==> src/rtl/dac_sample_shaper.sv <==
// Gain-ramped sample shaper for an 8-bit R2R DAC: scales offset-binary samples by a ramping gain.
// Optional macro DAC_SLEW_LIMIT_EN limits the per-update change of dac_out to SLEW_MAX.
module dac_sample_shaper #(
  parameter int unsigned RAMP_STEP = 4,
  parameter int unsigned SLEW_MAX  = 16
) (
  input  logic       clk,
  input  logic       rst_n,
  input  logic [7:0] sample_in,
  input  logic       sample_valid,
  input  logic [7:0] gain,
  input  logic       mute,
  output logic [7:0] dac_out,
  output logic       dac_update,
  output logic       muted
);

  typedef enum logic [1:0] {StMuted, StRampUp, StRun, StRampDown} state_e;

  localparam logic [8:0] Step = 9'(RAMP_STEP);

  if (RAMP_STEP < 1 || RAMP_STEP > 64 || SLEW_MAX < 1 || SLEW_MAX > 255) begin : g_param_check
    $error("dac_sample_shaper: RAMP_STEP or SLEW_MAX out of range");
  end

  state_e     state_q, state_d;
  logic [7:0] cur_gain_q, cur_gain_d;
  logic [7:0] dac_out_q, dac_next;
  logic       dac_update_q;

  // Ramp arithmetic in 9 bits so the carry/borrow is visible instead of wrapping.
  logic [8:0] gain_up, gain_dn;
  logic [7:0] up_val, dn_val, run_val;

  assign gain_up = {1'b0, cur_gain_q} + Step;
  assign gain_dn = {1'b0, cur_gain_q} - Step;
  assign up_val  = (gain_up > {1'b0, gain}) ? gain : gain_up[7:0];
  assign dn_val  = gain_dn[8] ? 8'd0 : gain_dn[7:0];

  always_comb begin
    run_val = cur_gain_q;
    if (gain > cur_gain_q) begin
      run_val = up_val;
    end else if (gain < cur_gain_q) begin
      run_val = (gain_dn[8] || (gain_dn[7:0] < gain)) ? gain : gain_dn[7:0];
    end
  end

  always_comb begin
    state_d    = state_q;
    cur_gain_d = cur_gain_q;
    if (sample_valid) begin
      unique case (state_q)
        StMuted: begin
          cur_gain_d = 8'd0;
          if (!mute) begin
            cur_gain_d = up_val;
            state_d    = (up_val == gain) ? StRun : StRampUp;
          end
        end
        StRampUp: begin
          if (mute) begin
            cur_gain_d = dn_val;
            state_d    = StRampDown;
          end else begin
            cur_gain_d = up_val;
            if (up_val == gain) state_d = StRun;
          end
        end
        StRun: begin
          if (mute) begin
            cur_gain_d = dn_val;
            state_d    = StRampDown;
          end else begin
            cur_gain_d = run_val;
          end
        end
        StRampDown: begin
          if (!mute) begin
            cur_gain_d = up_val;
            state_d    = (up_val == gain) ? StRun : StRampUp;
          end else begin
            cur_gain_d = dn_val;
            if (dn_val == 8'd0) state_d = StMuted;
          end
        end
        default: state_d = StMuted;
      endcase
    end
  end

  // Signed sample is the offset-binary code with its MSB flipped; the product fits 16 bits.
  logic [7:0]  s;
  logic [15:0] prod;
  logic [7:0]  target;

  assign s      = {~sample_in[7], sample_in[6:0]};
  assign prod   = {{8{s[7]}}, s} * {8'd0, cur_gain_q};
  assign target = 8'(prod >> 8) ^ 8'h80;

`ifdef DAC_SLEW_LIMIT_EN
  localparam logic signed [9:0] SlewLim = 10'(SLEW_MAX);

  logic signed [9:0] diff, delta;

  assign diff = $signed({2'b00, target}) - $signed({2'b00, dac_out_q});

  always_comb begin
    delta = diff;
    if (diff > SlewLim) begin
      delta = SlewLim;
    end else if (diff < -SlewLim) begin
      delta = -SlewLim;
    end
  end

  assign dac_next = 8'({2'b00, dac_out_q} + delta);
`else
  assign dac_next = target;
`endif

  always_ff @(posedge clk) begin
    if (!rst_n) begin
      state_q      <= StMuted;
      cur_gain_q   <= 8'd0;
      dac_out_q    <= 8'd128;
      dac_update_q <= 1'b0;
    end else begin
      state_q      <= state_d;
      cur_gain_q   <= cur_gain_d;
      dac_update_q <= sample_valid;
      if (sample_valid) dac_out_q <= dac_next;
    end
  end

  assign dac_out    = dac_out_q;
  assign dac_update = dac_update_q;
  assign muted      = (state_q == StMuted);

endmodule

==> config.mk <==
export PLATFORM = asap7
export DESIGN_NAME = dac_sample_shaper
export DESIGN_NICKNAME = d
export VERILOG_FILES = /design/src/rtl/dac_sample_shaper.sv
export SDC_FILE = /design/constraint.sdc
export NUM_CORES = 1
export LEC_CHECK = 0
export BUFFER_PORTS_ARGS = -buffer_cell BUFx2_ASAP7_75t_R
export CAP_MARGIN = 10
export CORE_MARGIN = 3
export CORE_UTILIZATION = 35
export CORNER = BC
export DETAILED_ROUTE_END_ITERATION = 10
export GPL_TIMING_DRIVEN = 0
export PLACE_DENSITY_LB_ADDON = 0.1
export SLEW_MARGIN = 20
export SYNTH_ARGS = -nofsm -noshare
export SYNTH_HDL_FRONTEND = slang
export SYNTH_SLANG_ARGS = --single-unit
export TNS_END_PERCENT = 30
==> constraint.sdc <==
# times in ps, capacitances in fF
create_clock -name clk -period 1010 [get_ports clk]
set_clock_uncertainty 10 [all_clocks]
set_input_delay 151.5 -clock clk [delete_from_list [all_inputs] [get_ports clk]]
set_output_delay 151.5 -clock clk [all_outputs]
set_load 0.5 [all_outputs]
==> results of run 1 <==
path summary, 6_finish.rpt:
check | end | slack (ps) | cells past startpoint
setup / recovery | dac_out[5]$_SDFFE_PN0P_ | 393 | 21
hold / removal | dac_out[7]$_SDFFE_PN1P_ | 35 | 2
setup reg to reg | dac_out[5]$_SDFFE_PN0P_ | 431 | 21
hold reg to reg | dac_out[7]$_SDFFE_PN1P_ | 35 | 2
state kept, by name, summed over array words and instances, names as in the netlist:
name,flops
cur_gain_q,8
dac_out,8
state_q,2
dac_update,1
routing by layer:
metal	routed length (µm)	part of all wire (%)	GRT usage [%]	vias to the layer above
M1	-	-	-	1701
M2	617	45	11.7	2597
M3	632	46	8.93	184
M4	102	7.4	1.57	15
M5	28	2.0	0.754	0
M6	0	0	0	0
M7	0	0	0	-
kinds of logic after synthesis:
family,Yosys count
xor gates and xnor gates,38
AOI/OAI and AO/OA,133
buffers and inverters,122
DFF,19
and+or+nand+nor,159
adders and majority gates,41
critical path, stage by stage:
cell and delay, ps:
BUFx2_ASAP7_75t_R 11, INVx1_ASAP7_75t_R 7, BUFx2_ASAP7_75t_R 24, AND2x2_ASAP7_75t_R 22, FAx1_ASAP7_75t_R 29, INVx1_ASAP7_75t_R 14, FAx1_ASAP7_75t_R 31, INVx1_ASAP7_75t_R 15
FAx1_ASAP7_75t_R 31, INVx1_ASAP7_75t_R 15, FAx1_ASAP7_75t_R 69, NOR2x1_ASAP7_75t_R 24, AO21x1_ASAP7_75t_R 22, AND2x2_ASAP7_75t_R 15, OR3x1_ASAP7_75t_R 20, OAI22x1_ASAP7_75t_R 17
OA31x2_ASAP7_75t_R 27, AOI211x1_ASAP7_75t_R 23, MAJx2_ASAP7_75t_R 29, AO33x2_ASAP7_75t_R 29, AO211x2_ASAP7_75t_R 16
cell type report:
type | count | area, µm²
Fill cell | 893 | 96.3
Multi-Input combinational cell | 371 | 45.0
Sequential cell | 19 | 5.54
Inverter | 86 | 3.79
Buffer | 36 | 3.02
Tap cell | 92 | 2.68
Timing Repair Buffer | 19 | 1.39
Clock buffer | 4 | 0.539
metrics by stage:
| step | power, mW | util, % | hold WS, ps |
|---|---|---|---|
| after detailed placement | 0.140 | 38.8 | 35.3 |
| after global routing | 0.171 | 39.1 | 37.6 |
| final | 0.164 | 39.1 | 35.3 |
| after global placement | 0.140 | 38.8 | 34.6 |
| after CTS | 0.165 | 39.1 | 35.6 |
| after floorplan | 0.128 | - | 33.3 |
cell usage after synthesis (all sizes together), types with 2 or more instances:
master  number
XNOR2       31
AO21        22
AO222        2
DFFHQN      19
AO221        8
NOR2        20
NAND3        2
AND4         9
AOI211       6
INV         86
AO22         2
AOI22        4
XOR2         7
AOI21        6
OAI22        5
OR4          8
FA          32
OA31         3
OA211       33
OA21        20
AND2        58
AOI221       3
AND3        16
NAND2       19
MAJ          9
AO211        3
BUF         36
AO32         2
OR3         10
OAI21       10
OR2         15
power groups by stage:
| stage | logic (mW) | registers [mW] | clock network (mW) |
|---|---|---|---|
| 6_report | 0.105 | 0.0335 | 0.0249 |
| 5_1_grt | 0.111 | 0.0336 | 0.0263 |
| 4_1_cts | 0.106 | 0.0335 | 0.0256 |
| 3_5_place_dp | 0.106 | 0.0346 | 0 |
| 3_3_place_gp | 0.106 | 0.0346 | 0 |
| 2_1_floorplan | 0.0937 | 0.0344 | 0 |
==> results.json, run 1 <==
{
  "clock_sinks": 19,
  "critical_path_required_ps": 1041,
  "coreArea_um2": 158,
  "run_status": "complete, no violations",
  "critical_path.reg2reg.startpoint": "cur_gain_q[4]$_SDFFE_PN0P_",
  "global_route_wire_length_before_repair_um": 2190,
  "drt-initial-drc-count": 88,
  "synth_fp_nets": 564,
  "io_pins": 30,
  "drc_errors": 0,
  "first_global_vias": 4174,
  "cp_data_arrival_time_ps": 648,
  "yosysUniqueCellTypes": 42,
  "post-dp-hpwl_um": 1120,
  "number_of_levels_the_h_tree_was_split_into": 1,
  "place_congestion": 0.553,
  "comb_power_share_pct": 64.4,
  "final_net_count": 588,
  "vias_per_cell": 7.17,
  "seq_area_frac_synth_pct": 9.66,
  "worst-path-max-fanout": 10,
  "yosysWarnings": 1,
  "synth_comb_area_leader": "compound AO/OA/AOI/OAI gates",
  "cts_hold_repair.buffers": 0,
  "clockRootBuffer": "BUFx4_ASAP7_75t_R",
  "tightestPinTransition_ps": 94.1,
  "cts.path.max_buffers": 2,
  "ir_drop_v": 0.000542,
  "worst_setup_hold_path_clk_slew_ps": 19,
  "worstSetupStartpointType": "input port",
  "finish.cell_count_without_fillers": 627,
  "totalWireLength_um": 1380,
  "holdCritPathClass": "reg -> reg",
  "finalSetupViolations": 0,
  "pwr_density_cell_nw_per_um2": 2640,
  "synthesized_area_fraction_occupied_by_and_or_nand_nor_cells_pct": 25.2,
  "final.setup.worst_slack_ps": 393,
  "crit_type": "in -> reg",
  "initial_core_util_pct": 36.2,
  "placed_cells": 623,
  "final_hold_viol_count": 0,
  "antenna-diode-count": 0,
  "min_period_over_period_pct": 61.1,
  "final.setup.tns_ps": 0,
  "maxClockFrequency_mhz": 1620,
  "grt_max_degree": 12,
  "mappedNetlistArea_um2": 57.4,
  "synth.top_cell.area_share_pct": 11.4,
  "post_synthesis_adder_cell_area_fraction_pct": 13.4,
  "cts_tree": "built",
  "avgSynthCellArea_um2": 0.112,
  "cts.repair.resized": 0,
  "endpoint_kind": "flop",
  "p_switching_mw": 0.0663,
  "synth_ff_type": "DFFHQNx1_ASAP7_75t_R",
  "gr_overflow_total": 0,
  "drt_pre_antenna_iters": 3,
  "drv_cap": 0,
  "post_route_cells_drive_above_1_share_pct": 46.4,
  "finalCriticalPeriod_ps": 617,
  "power_leakage_nw": 43.5,
  "synth_async_sr_flop_share_pct": 0,
  "tritoncts.num_buffers": 3,
  "yosys.area.top_type": "FAx1_ASAP7_75t_R",
  "area_of_the_die_um2": 353,
  "detailed_place.area_um2": 61.4,
  "io_buffers": 19,
  "num_rows": 46,
  "worst_skew_pair.late_latency_ps": 41,
  "dieHeight_um": 18.8,
  "area_growth_syn_to_layout_pct": 8.03,
  "leading_cell_type_in_the_layout_fill_and_taps_excluded": "INVx1_ASAP7_75t_R",
  "cell_types_with_the_largest_area_share_after_synthesis": "FAx1_ASAP7_75t_R (11%), DFFHQNx1_ASAP7_75t_R (9.7%), AND2x2_ASAP7_75t_R (8.8%)",
  "detail_route.wl_per_cell_um": 2.20,
  "internal-power_mw": 0.0974,
  "ys_ff_latch": 19,
  "setup_repair_after_global_routing_missed_its_margin": "false",
  "synthCells": 512,
  "die_w_um": 18.8,
  "timing_max_transition_violations_final": 0,
  "detailedPlace.worstSlack_ps": 345,
  "design_area_um2": 62.0,
  "yosys.area_share.xor_xnor_pct": 10.6,
  "clkPwrFrac_pct": 15.2,
  "worst_hold_startpoint": "dac_out[7]$_SDFFE_PN1P_",
  "antenna_left": 0,
  "max_slew_margin_pct": 70.6,
  "layout_common_cells": "INVx1_ASAP7_75t_R (84), AND2x2_ASAP7_75t_R (58), BUFx2_ASAP7_75t_R (48)",
  "routed-via-count": 4497,
  "share_seq_of_total_power_pct": 20.4,
  "grt_util_all_layers_pct": 4.75,
  "post_cts.repair.setup_buffers": 0,
  "cp-startpoint": "sample_in[7]",
  "switching_fraction_pct": 40.5,
  "synth_compound_area_share_pct": 29.2
}
Power figures use the tool's default switching activity.
==> run 2, diff against run 1 <==
==> constraint.sdc (replaced) <==
# times in ps, capacitances in fF
create_clock -name clk -period 540 [get_ports clk]
set_clock_uncertainty 10 [all_clocks]
set_input_delay 81 -clock clk [delete_from_list [all_inputs] [get_ports clk]]
set_output_delay 81 -clock clk [all_outputs]
set_load 0.5 [all_outputs]
==> run 2 against run 1 <==
Critical path depth did not move. Die area unchanged. Power rose by 92%. Critical path type is now reg -> reg. Critical endpoint unchanged. Highest routed layer unchanged.
==> results.json, run 2 (synthesis gave the netlist of run 1 again) <==
{
  "run_status": "complete, no violations",
  "dieHeight_um": 18.8,
  "post_route_cells_drive_above_1_share_pct": 47.5,
  "pwr_density_cell_nw_per_um2": 5010,
  "finish.cell_count_without_fillers": 635,
  "clkPwrFrac_pct": 15.0,
  "reg2reg_setup_slack_ps": 25,
  "antenna-diode-count": 0,
  "final_hold_viol_count": 0,
  "grt_max_degree": 16,
  "place_congestion": 0.552,
  "share_seq_of_total_power_pct": 20.0,
  "placed_cells": 623,
  "crit_type": "reg -> reg",
  "max_slew_margin_pct": 70.8,
  "finalSetupViolations": 0,
  "maxClockFrequency_mhz": 1940,
  "cp_data_arrival_time_ps": 548,
  "die_w_um": 18.8,
  "io_buffers": 19,
  "first_global_vias": 4062,
  "finalCriticalPeriod_ps": 515,
  "endpoint_kind": "flop",
  "setup_repair_after_global_routing_missed_its_margin": "false",
  "final_net_count": 596,
  "drc_errors": 0,
  "area_of_the_die_um2": 353,
  "cts_tree": "built",
  "layout_common_cells": "INVx1_ASAP7_75t_R (83), AND2x2_ASAP7_75t_R (58), BUFx2_ASAP7_75t_R (47)",
  "clockRootBuffer": "BUFx4_ASAP7_75t_R",
  "switching_fraction_pct": 40.1,
  "grt_util_all_layers_pct": 4.69,
  "worstSetupStartpointType": "flop",
  "power_leakage_nw": 44.5,
  "internal-power_mw": 0.188,
  "area_growth_syn_to_layout_pct": 9.33,
  "detail_route.wl_per_cell_um": 2.17,
  "cts.path.max_buffers": 2,
  "comb_power_share_pct": 65.0,
  "number_of_levels_the_h_tree_was_split_into": 1,
  "num_rows": 46,
  "global_route_wire_length_before_repair_um": 2140,
  "routed-via-count": 4560,
  "clock_sinks": 19,
  "worst-path-max-fanout": 10,
  "drt-initial-drc-count": 77,
  "post-dp-hpwl_um": 1120,
  "vias_per_cell": 7.18,
  "ir_drop_v": 0.00100,
  "final.setup.worst_slack_ps": 25.2,
  "antenna_left": 0,
  "cts_hold_repair.buffers": 0,
  "critical_path_required_ps": 573,
  "initial_core_util_pct": 36.2,
  "worst_skew_pair.late_latency_ps": 42,
  "min_period_over_period_pct": 95.3,
  "holdCritPathClass": "reg -> reg",
  "tightestPinTransition_ps": 93.4,
  "io_pins": 30,
  "p_switching_mw": 0.126,
  "detailedPlace.worstSlack_ps": -50.3,
  "timing_max_transition_violations_final": 0,
  "drt_pre_antenna_iters": 4,
  "totalWireLength_um": 1380,
  "worst_setup_hold_path_clk_slew_ps": 19,
  "drv_cap": 0,
  "tritoncts.num_buffers": 3,
  "coreArea_um2": 158,
  "leading_cell_type_in_the_layout_fill_and_taps_excluded": "INVx1_ASAP7_75t_R",
  "gr_overflow_total": 0
}
-- run 2: cell types whose count changed in the layout (fill, tap and decap cells not counted), sizes merged --
cell | before | now
BUF | 59 | 67
-- run 2: through the flow --
| stage | hold slack (ps) | utilization (%) | power, mW | TNS [ps] | area [µm²] |
|---|---|---|---|---|---|
| 2_1_floorplan | 33.3 | - | 0.240 | 0 | 57.4 |
| 3_3_place_gp | 34.5 | 38.8 | 0.262 | -185 | 61.4 |
| 3_5_place_dp | 35.2 | 38.8 | 0.263 | -193 | 61.4 |
| 4_1_cts | 35.5 | 39.3 | 0.314 | 0 | 62.2 |
| 5_1_grt | 37.7 | 39.6 | 0.327 | 0 | 62.7 |
| 6_report | 34.9 | 39.6 | 0.314 | 0 | 62.7 |
-- run 2: worst max-delay path, stage by stage, from the launching register on --
cell and delay (ps):
DFFHQNx2_ASAP7_75t_R 55, INVx1_ASAP7_75t_R 13, BUFx2_ASAP7_75t_R 24, AND2x2_ASAP7_75t_R 20, FAx1_ASAP7_75t_R 28, INVx1_ASAP7_75t_R 12, FAx1_ASAP7_75t_R 30, INVx1_ASAP7_75t_R 14
FAx1_ASAP7_75t_R 30, INVx1_ASAP7_75t_R 13, FAx1_ASAP7_75t_R 37, BUFx3_ASAP7_75t_R 18, NOR2x1_ASAP7_75t_R 10, AO21x1_ASAP7_75t_R 21, AND2x2_ASAP7_75t_R 15, OR3x1_ASAP7_75t_R 21
OAI22x1_ASAP7_75t_R 17, OA31x2_ASAP7_75t_R 27, AOI211x1_ASAP7_75t_R 22, MAJx2_ASAP7_75t_R 29, AO33x2_ASAP7_75t_R 29, AO211x2_ASAP7_75t_R 16
-- run 2: power by group through the flow --
stage	logic [mW]	registers [mW]	clock network (mW)
floorplan	0.175	0.0643	0
global placement	0.197	0.0647	0
detailed placement	0.198	0.0647	0
CTS	0.203	0.0634	0.0479
global route	0.214	0.0630	0.0493
finish	0.204	0.0627	0.0472
-- run 2: timing repair --
item | CTS | global route
pin swaps | 1 | 0
resized for setup | 1 | 1
setup buffers | 3 | 6
setup endpoints to repair | 6 | 1
-- run 2: layer usage --
layer / wire [µm] / share of wire, % / track usage [%] / up-vias
M7: 0 / 0 / 0 / -
M6: 0 / 0 / 0 / 0
M5: 27 / 2.0 / 0.754 / 0
M4: 128 / 9.3 / 1.64 / 13
M3: 624 / 45 / 8.69 / 203
M2: 601 / 44 / 11.6 / 2627
M1: - / - / - / 1717
-- run 2: layout make-up --
class / instances / area (µm²)
Timing Repair Buffer: 28 / 2.17
Buffer: 35 / 2.95
Sequential cell: 19 / 5.55
Fill cell: 849 / 95.6
Multi-Input combinational cell: 371 / 45.0
Clock buffer: 4 / 0.539
Tap cell: 92 / 2.68
Inverter: 86 / 3.81
-- run 2: final timing paths --
path,cells after the start,to,from
hold / removal,2,dac_out[7]$_SDFFE_PN1P_,dac_out[7]$_SDFFE_PN1P_
hold reg to reg,2,dac_out[7]$_SDFFE_PN1P_,dac_out[7]$_SDFFE_PN1P_
setup reg to reg,21,dac_out[5]$_SDFFE_PN0P_,cur_gain_q[4]$_SDFFE_PN0P_
setup / recovery,21,dac_out[5]$_SDFFE_PN0P_,cur_gain_q[4]$_SDFFE_PN0P_
==> run 3, diff against run 2 <==
--- a/config.mk
+++ b/config.mk
@@ -8,13 +8,12 @@
 export BUFFER_PORTS_ARGS = -buffer_cell BUFx2_ASAP7_75t_R
 export CAP_MARGIN = 10
 export CORE_MARGIN = 3
-export CORE_UTILIZATION = 35
+export CORE_UTILIZATION = 45
 export CORNER = BC
 export DETAILED_ROUTE_END_ITERATION = 10
 export GPL_TIMING_DRIVEN = 0
 export PLACE_DENSITY_LB_ADDON = 0.1
-export SLEW_MARGIN = 20
+export SLEW_MARGIN = 15
 export SYNTH_ARGS = -nofsm -noshare
 export SYNTH_HDL_FRONTEND = slang
 export SYNTH_SLANG_ARGS = --single-unit
-export TNS_END_PERCENT = 30
==> run 3 against run 2 <==
Hold slack improved by 0.068 ps. Non-clock buffer count stayed put. Flip-flop and latch count unchanged. Largest power group unchanged. Register-to-register slack is essentially flat. Sequential power about the same. Critical path depth is 1 lower. Power is 0.82% lower. Combinational power about the same. Global-route usage increased by 0.24 points. Design area shrank 0.56%.
==> results.json, run 3 (synthesis gave the netlist of run 1 again) <==
{
  "antenna-diode-count": 0,
  "finish.cell_count_without_fillers": 623,
  "final_hold_viol_count": 0,
  "cts.path.max_buffers": 2,
  "timing_max_transition_violations_final": 0,
  "clock_sinks": 19,
  "max_slew_margin_pct": 71.1,
  "worst_hold_startpoint": "dac_out[7]$_SDFFE_PN1P_",
  "share_seq_of_total_power_pct": 20.1,
  "m3_global_route_usage_pct": 9.32,
  "global_route_wire_length_before_repair_um": 1990,
  "cp_data_arrival_time_ps": 545,
  "gr_overflow_total": 0,
  "grtUsagem2_pct": 12.2,
  "post_route_cells_drive_above_1_share_pct": 47.5,
  "area_of_the_die_um2": 299,
  "setup_repair_after_global_routing_missed_its_margin": "false",
  "worst_setup_hold_path_clk_slew_ps": 17,
  "clkPwrFrac_pct": 14.5,
  "tritoncts.num_buffers": 3,
  "pwr_density_cell_nw_per_um2": 5000,
  "run_status": "complete, no violations",
  "final.setup.tns_ps": 0,
  "drt_pre_antenna_iters": 3,
  "worst_hold_slack_ps": 34.9,
  "area_growth_syn_to_layout_pct": 8.72,
  "vias_per_cell": 7.09,
  "endpoint_kind": "flop",
  "die_w_um": 17.3,
  "area.sequential_um2": 5.55,
  "p_switching_mw": 0.123,
  "layout_common_cells": "INVx1_ASAP7_75t_R (83), AND2x2_ASAP7_75t_R (58), BUFx2_ASAP7_75t_R (47)",
  "antenna_left": 0,
  "critical_path.reg2reg.startpoint": "cur_gain_q[4]$_SDFFE_PN0P_",
  "drc_errors": 0,
  "final_util_pct": 51.4,
  "place_congestion": 0.553,
  "worst_skew_pair.late_latency_ps": 40,
  "post-dp-hpwl_um": 1030,
  "routed-via-count": 4420,
  "switching_fraction_pct": 39.6,
  "busiest_layer": "M2",
  "globalRoutem4Util_pct": 1.53,
  "placed_cells": 611,
  "critical_path_required_ps": 570,
  "detail_route.wl_per_cell_um": 2.00,
  "detailedPlace.worstSlack_ps": -45.6,
  "grt_util_all_layers_pct": 4.93,
  "maxClockFrequency_mhz": 1940,
  "first_global_vias": 4046,
  "drv_cap": 0,
  "io_buffers": 19,
  "cts_tree": "built",
  "num_rows": 40,
  "io_pins": 30,
  "drt-initial-drc-count": 96,
  "grt_max_degree": 16,
  "multiInputGateArea_um2": 45.0,
  "tightestPinTransition_ps": 92.6,
  "comb_power_share_pct": 65.4,
  "power_leakage_nw": 44.5,
  "crit_type": "reg -> reg",
  "holdCritPathClass": "reg -> reg",
  "final_net_count": 596,
  "initial_core_util_pct": 47.3,
  "cp-startpoint": "cur_gain_q[4]$_SDFFE_PN0P_",
  "ir_drop_v": 0.00197,
  "totalWireLength_um": 1250,
  "clockRootBuffer": "BUFx4_ASAP7_75t_R",
  "worstSetupStartpointType": "flop",
  "number_of_levels_the_h_tree_was_split_into": 1,
  "leading_cell_type_in_the_layout_fill_and_taps_excluded": "INVx1_ASAP7_75t_R",
  "finalSetupViolations": 0,
  "min_period_over_period_pct": 95.3,
  "worst-path-max-fanout": 10,
  "finalCriticalPeriod_ps": 515,
  "dieHeight_um": 17.3,
  "coreArea_um2": 121,
  "final.fill_count": 686,
  "internal-power_mw": 0.188,
  "final.setup.worst_slack_ps": 25.1
}
[run 3: what timing repair did]
| action | in CTS | in global routing |
|---|---|---|
| setup buffers | 2 | 7 |
| setup endpoints to repair | 6 | 1 |
| pin swaps | 1 | 1 |
| hold buffers | 0 | 0 |
| gates resized for setup | 1 | 1 |
[run 3: power groups by stage]
stage | Combinational [mW] | Clock [mW] | Sequential (mW)
after floorplan | 0.175 | 0 | 0.0643
after global placement | 0.196 | 0 | 0.0647
after detailed placement | 0.197 | 0 | 0.0647
after CTS | 0.199 | 0.0453 | 0.0635
after global routing | 0.213 | 0.0477 | 0.0630
final | 0.204 | 0.0450 | 0.0627
[run 3: path summary, 6_finish.rpt]
path | endpoint | slack (ps) | cells past startpoint
max | dac_out[5]$_SDFFE_PN0P_ | 25 | 20
min | dac_out[7]$_SDFFE_PN1P_ | 35 | 2
min reg2reg | dac_out[7]$_SDFFE_PN1P_ | 35 | 2
max reg2reg | dac_out[5]$_SDFFE_PN0P_ | 25 | 20
[run 3: metal layers]
layer | share of wire [%] | vias to the layer above | wire length [µm]
M1 | - | 1718 | -
M2 | 42 | 2480 | 527
M3 | 47 | 207 | 582
M6 | 0 | 0 | 0
M5 | 1.8 | 0 | 23
M7 | 0 | - | 0
M4 | 9.1 | 15 | 114
[run 3: stage by stage]
step | cell area (µm²) | total power, mW
after CTS | 61.7 | 0.308
final | 62.4 | 0.312
after detailed placement | 61.1 | 0.262
after global routing | 62.4 | 0.324
after floorplan | 57.4 | 0.240
after global placement | 61.1 | 0.261
[run 3: worst max-delay path: stages, from the launching register on]
cell,delay (ps)
DFFHQNx2_ASAP7_75t_R,53
INVx1_ASAP7_75t_R,13
BUFx2_ASAP7_75t_R,24
AND2x2_ASAP7_75t_R,21
FAx1_ASAP7_75t_R,30
INVx1_ASAP7_75t_R,13
FAx1_ASAP7_75t_R,33
INVx1_ASAP7_75t_R,15
FAx1_ASAP7_75t_R,31
INVx1_ASAP7_75t_R,15
FAx1_ASAP7_75t_R,44
INVx1_ASAP7_75t_R,15
AO21x1_ASAP7_75t_R,20
AND2x2_ASAP7_75t_R,15
OR3x1_ASAP7_75t_R,20
OAI22x1_ASAP7_75t_R,17
OA31x2_ASAP7_75t_R,27
AOI211x1_ASAP7_75t_R,23
MAJx2_ASAP7_75t_R,29
AO33x2_ASAP7_75t_R,29
AO211x2_ASAP7_75t_R,16
[run 3: area by class of cell]
cell class | instances | share of cell area (%)
buffer | 35 | 4.72
clock buffer | 4 | 0.865
inverter | 86 | 6.10
multi-input combinational | 371 | 72.2
sequential | 19 | 8.91
tap | 80 | 3.74
timing repair buffer | 28 | 3.48
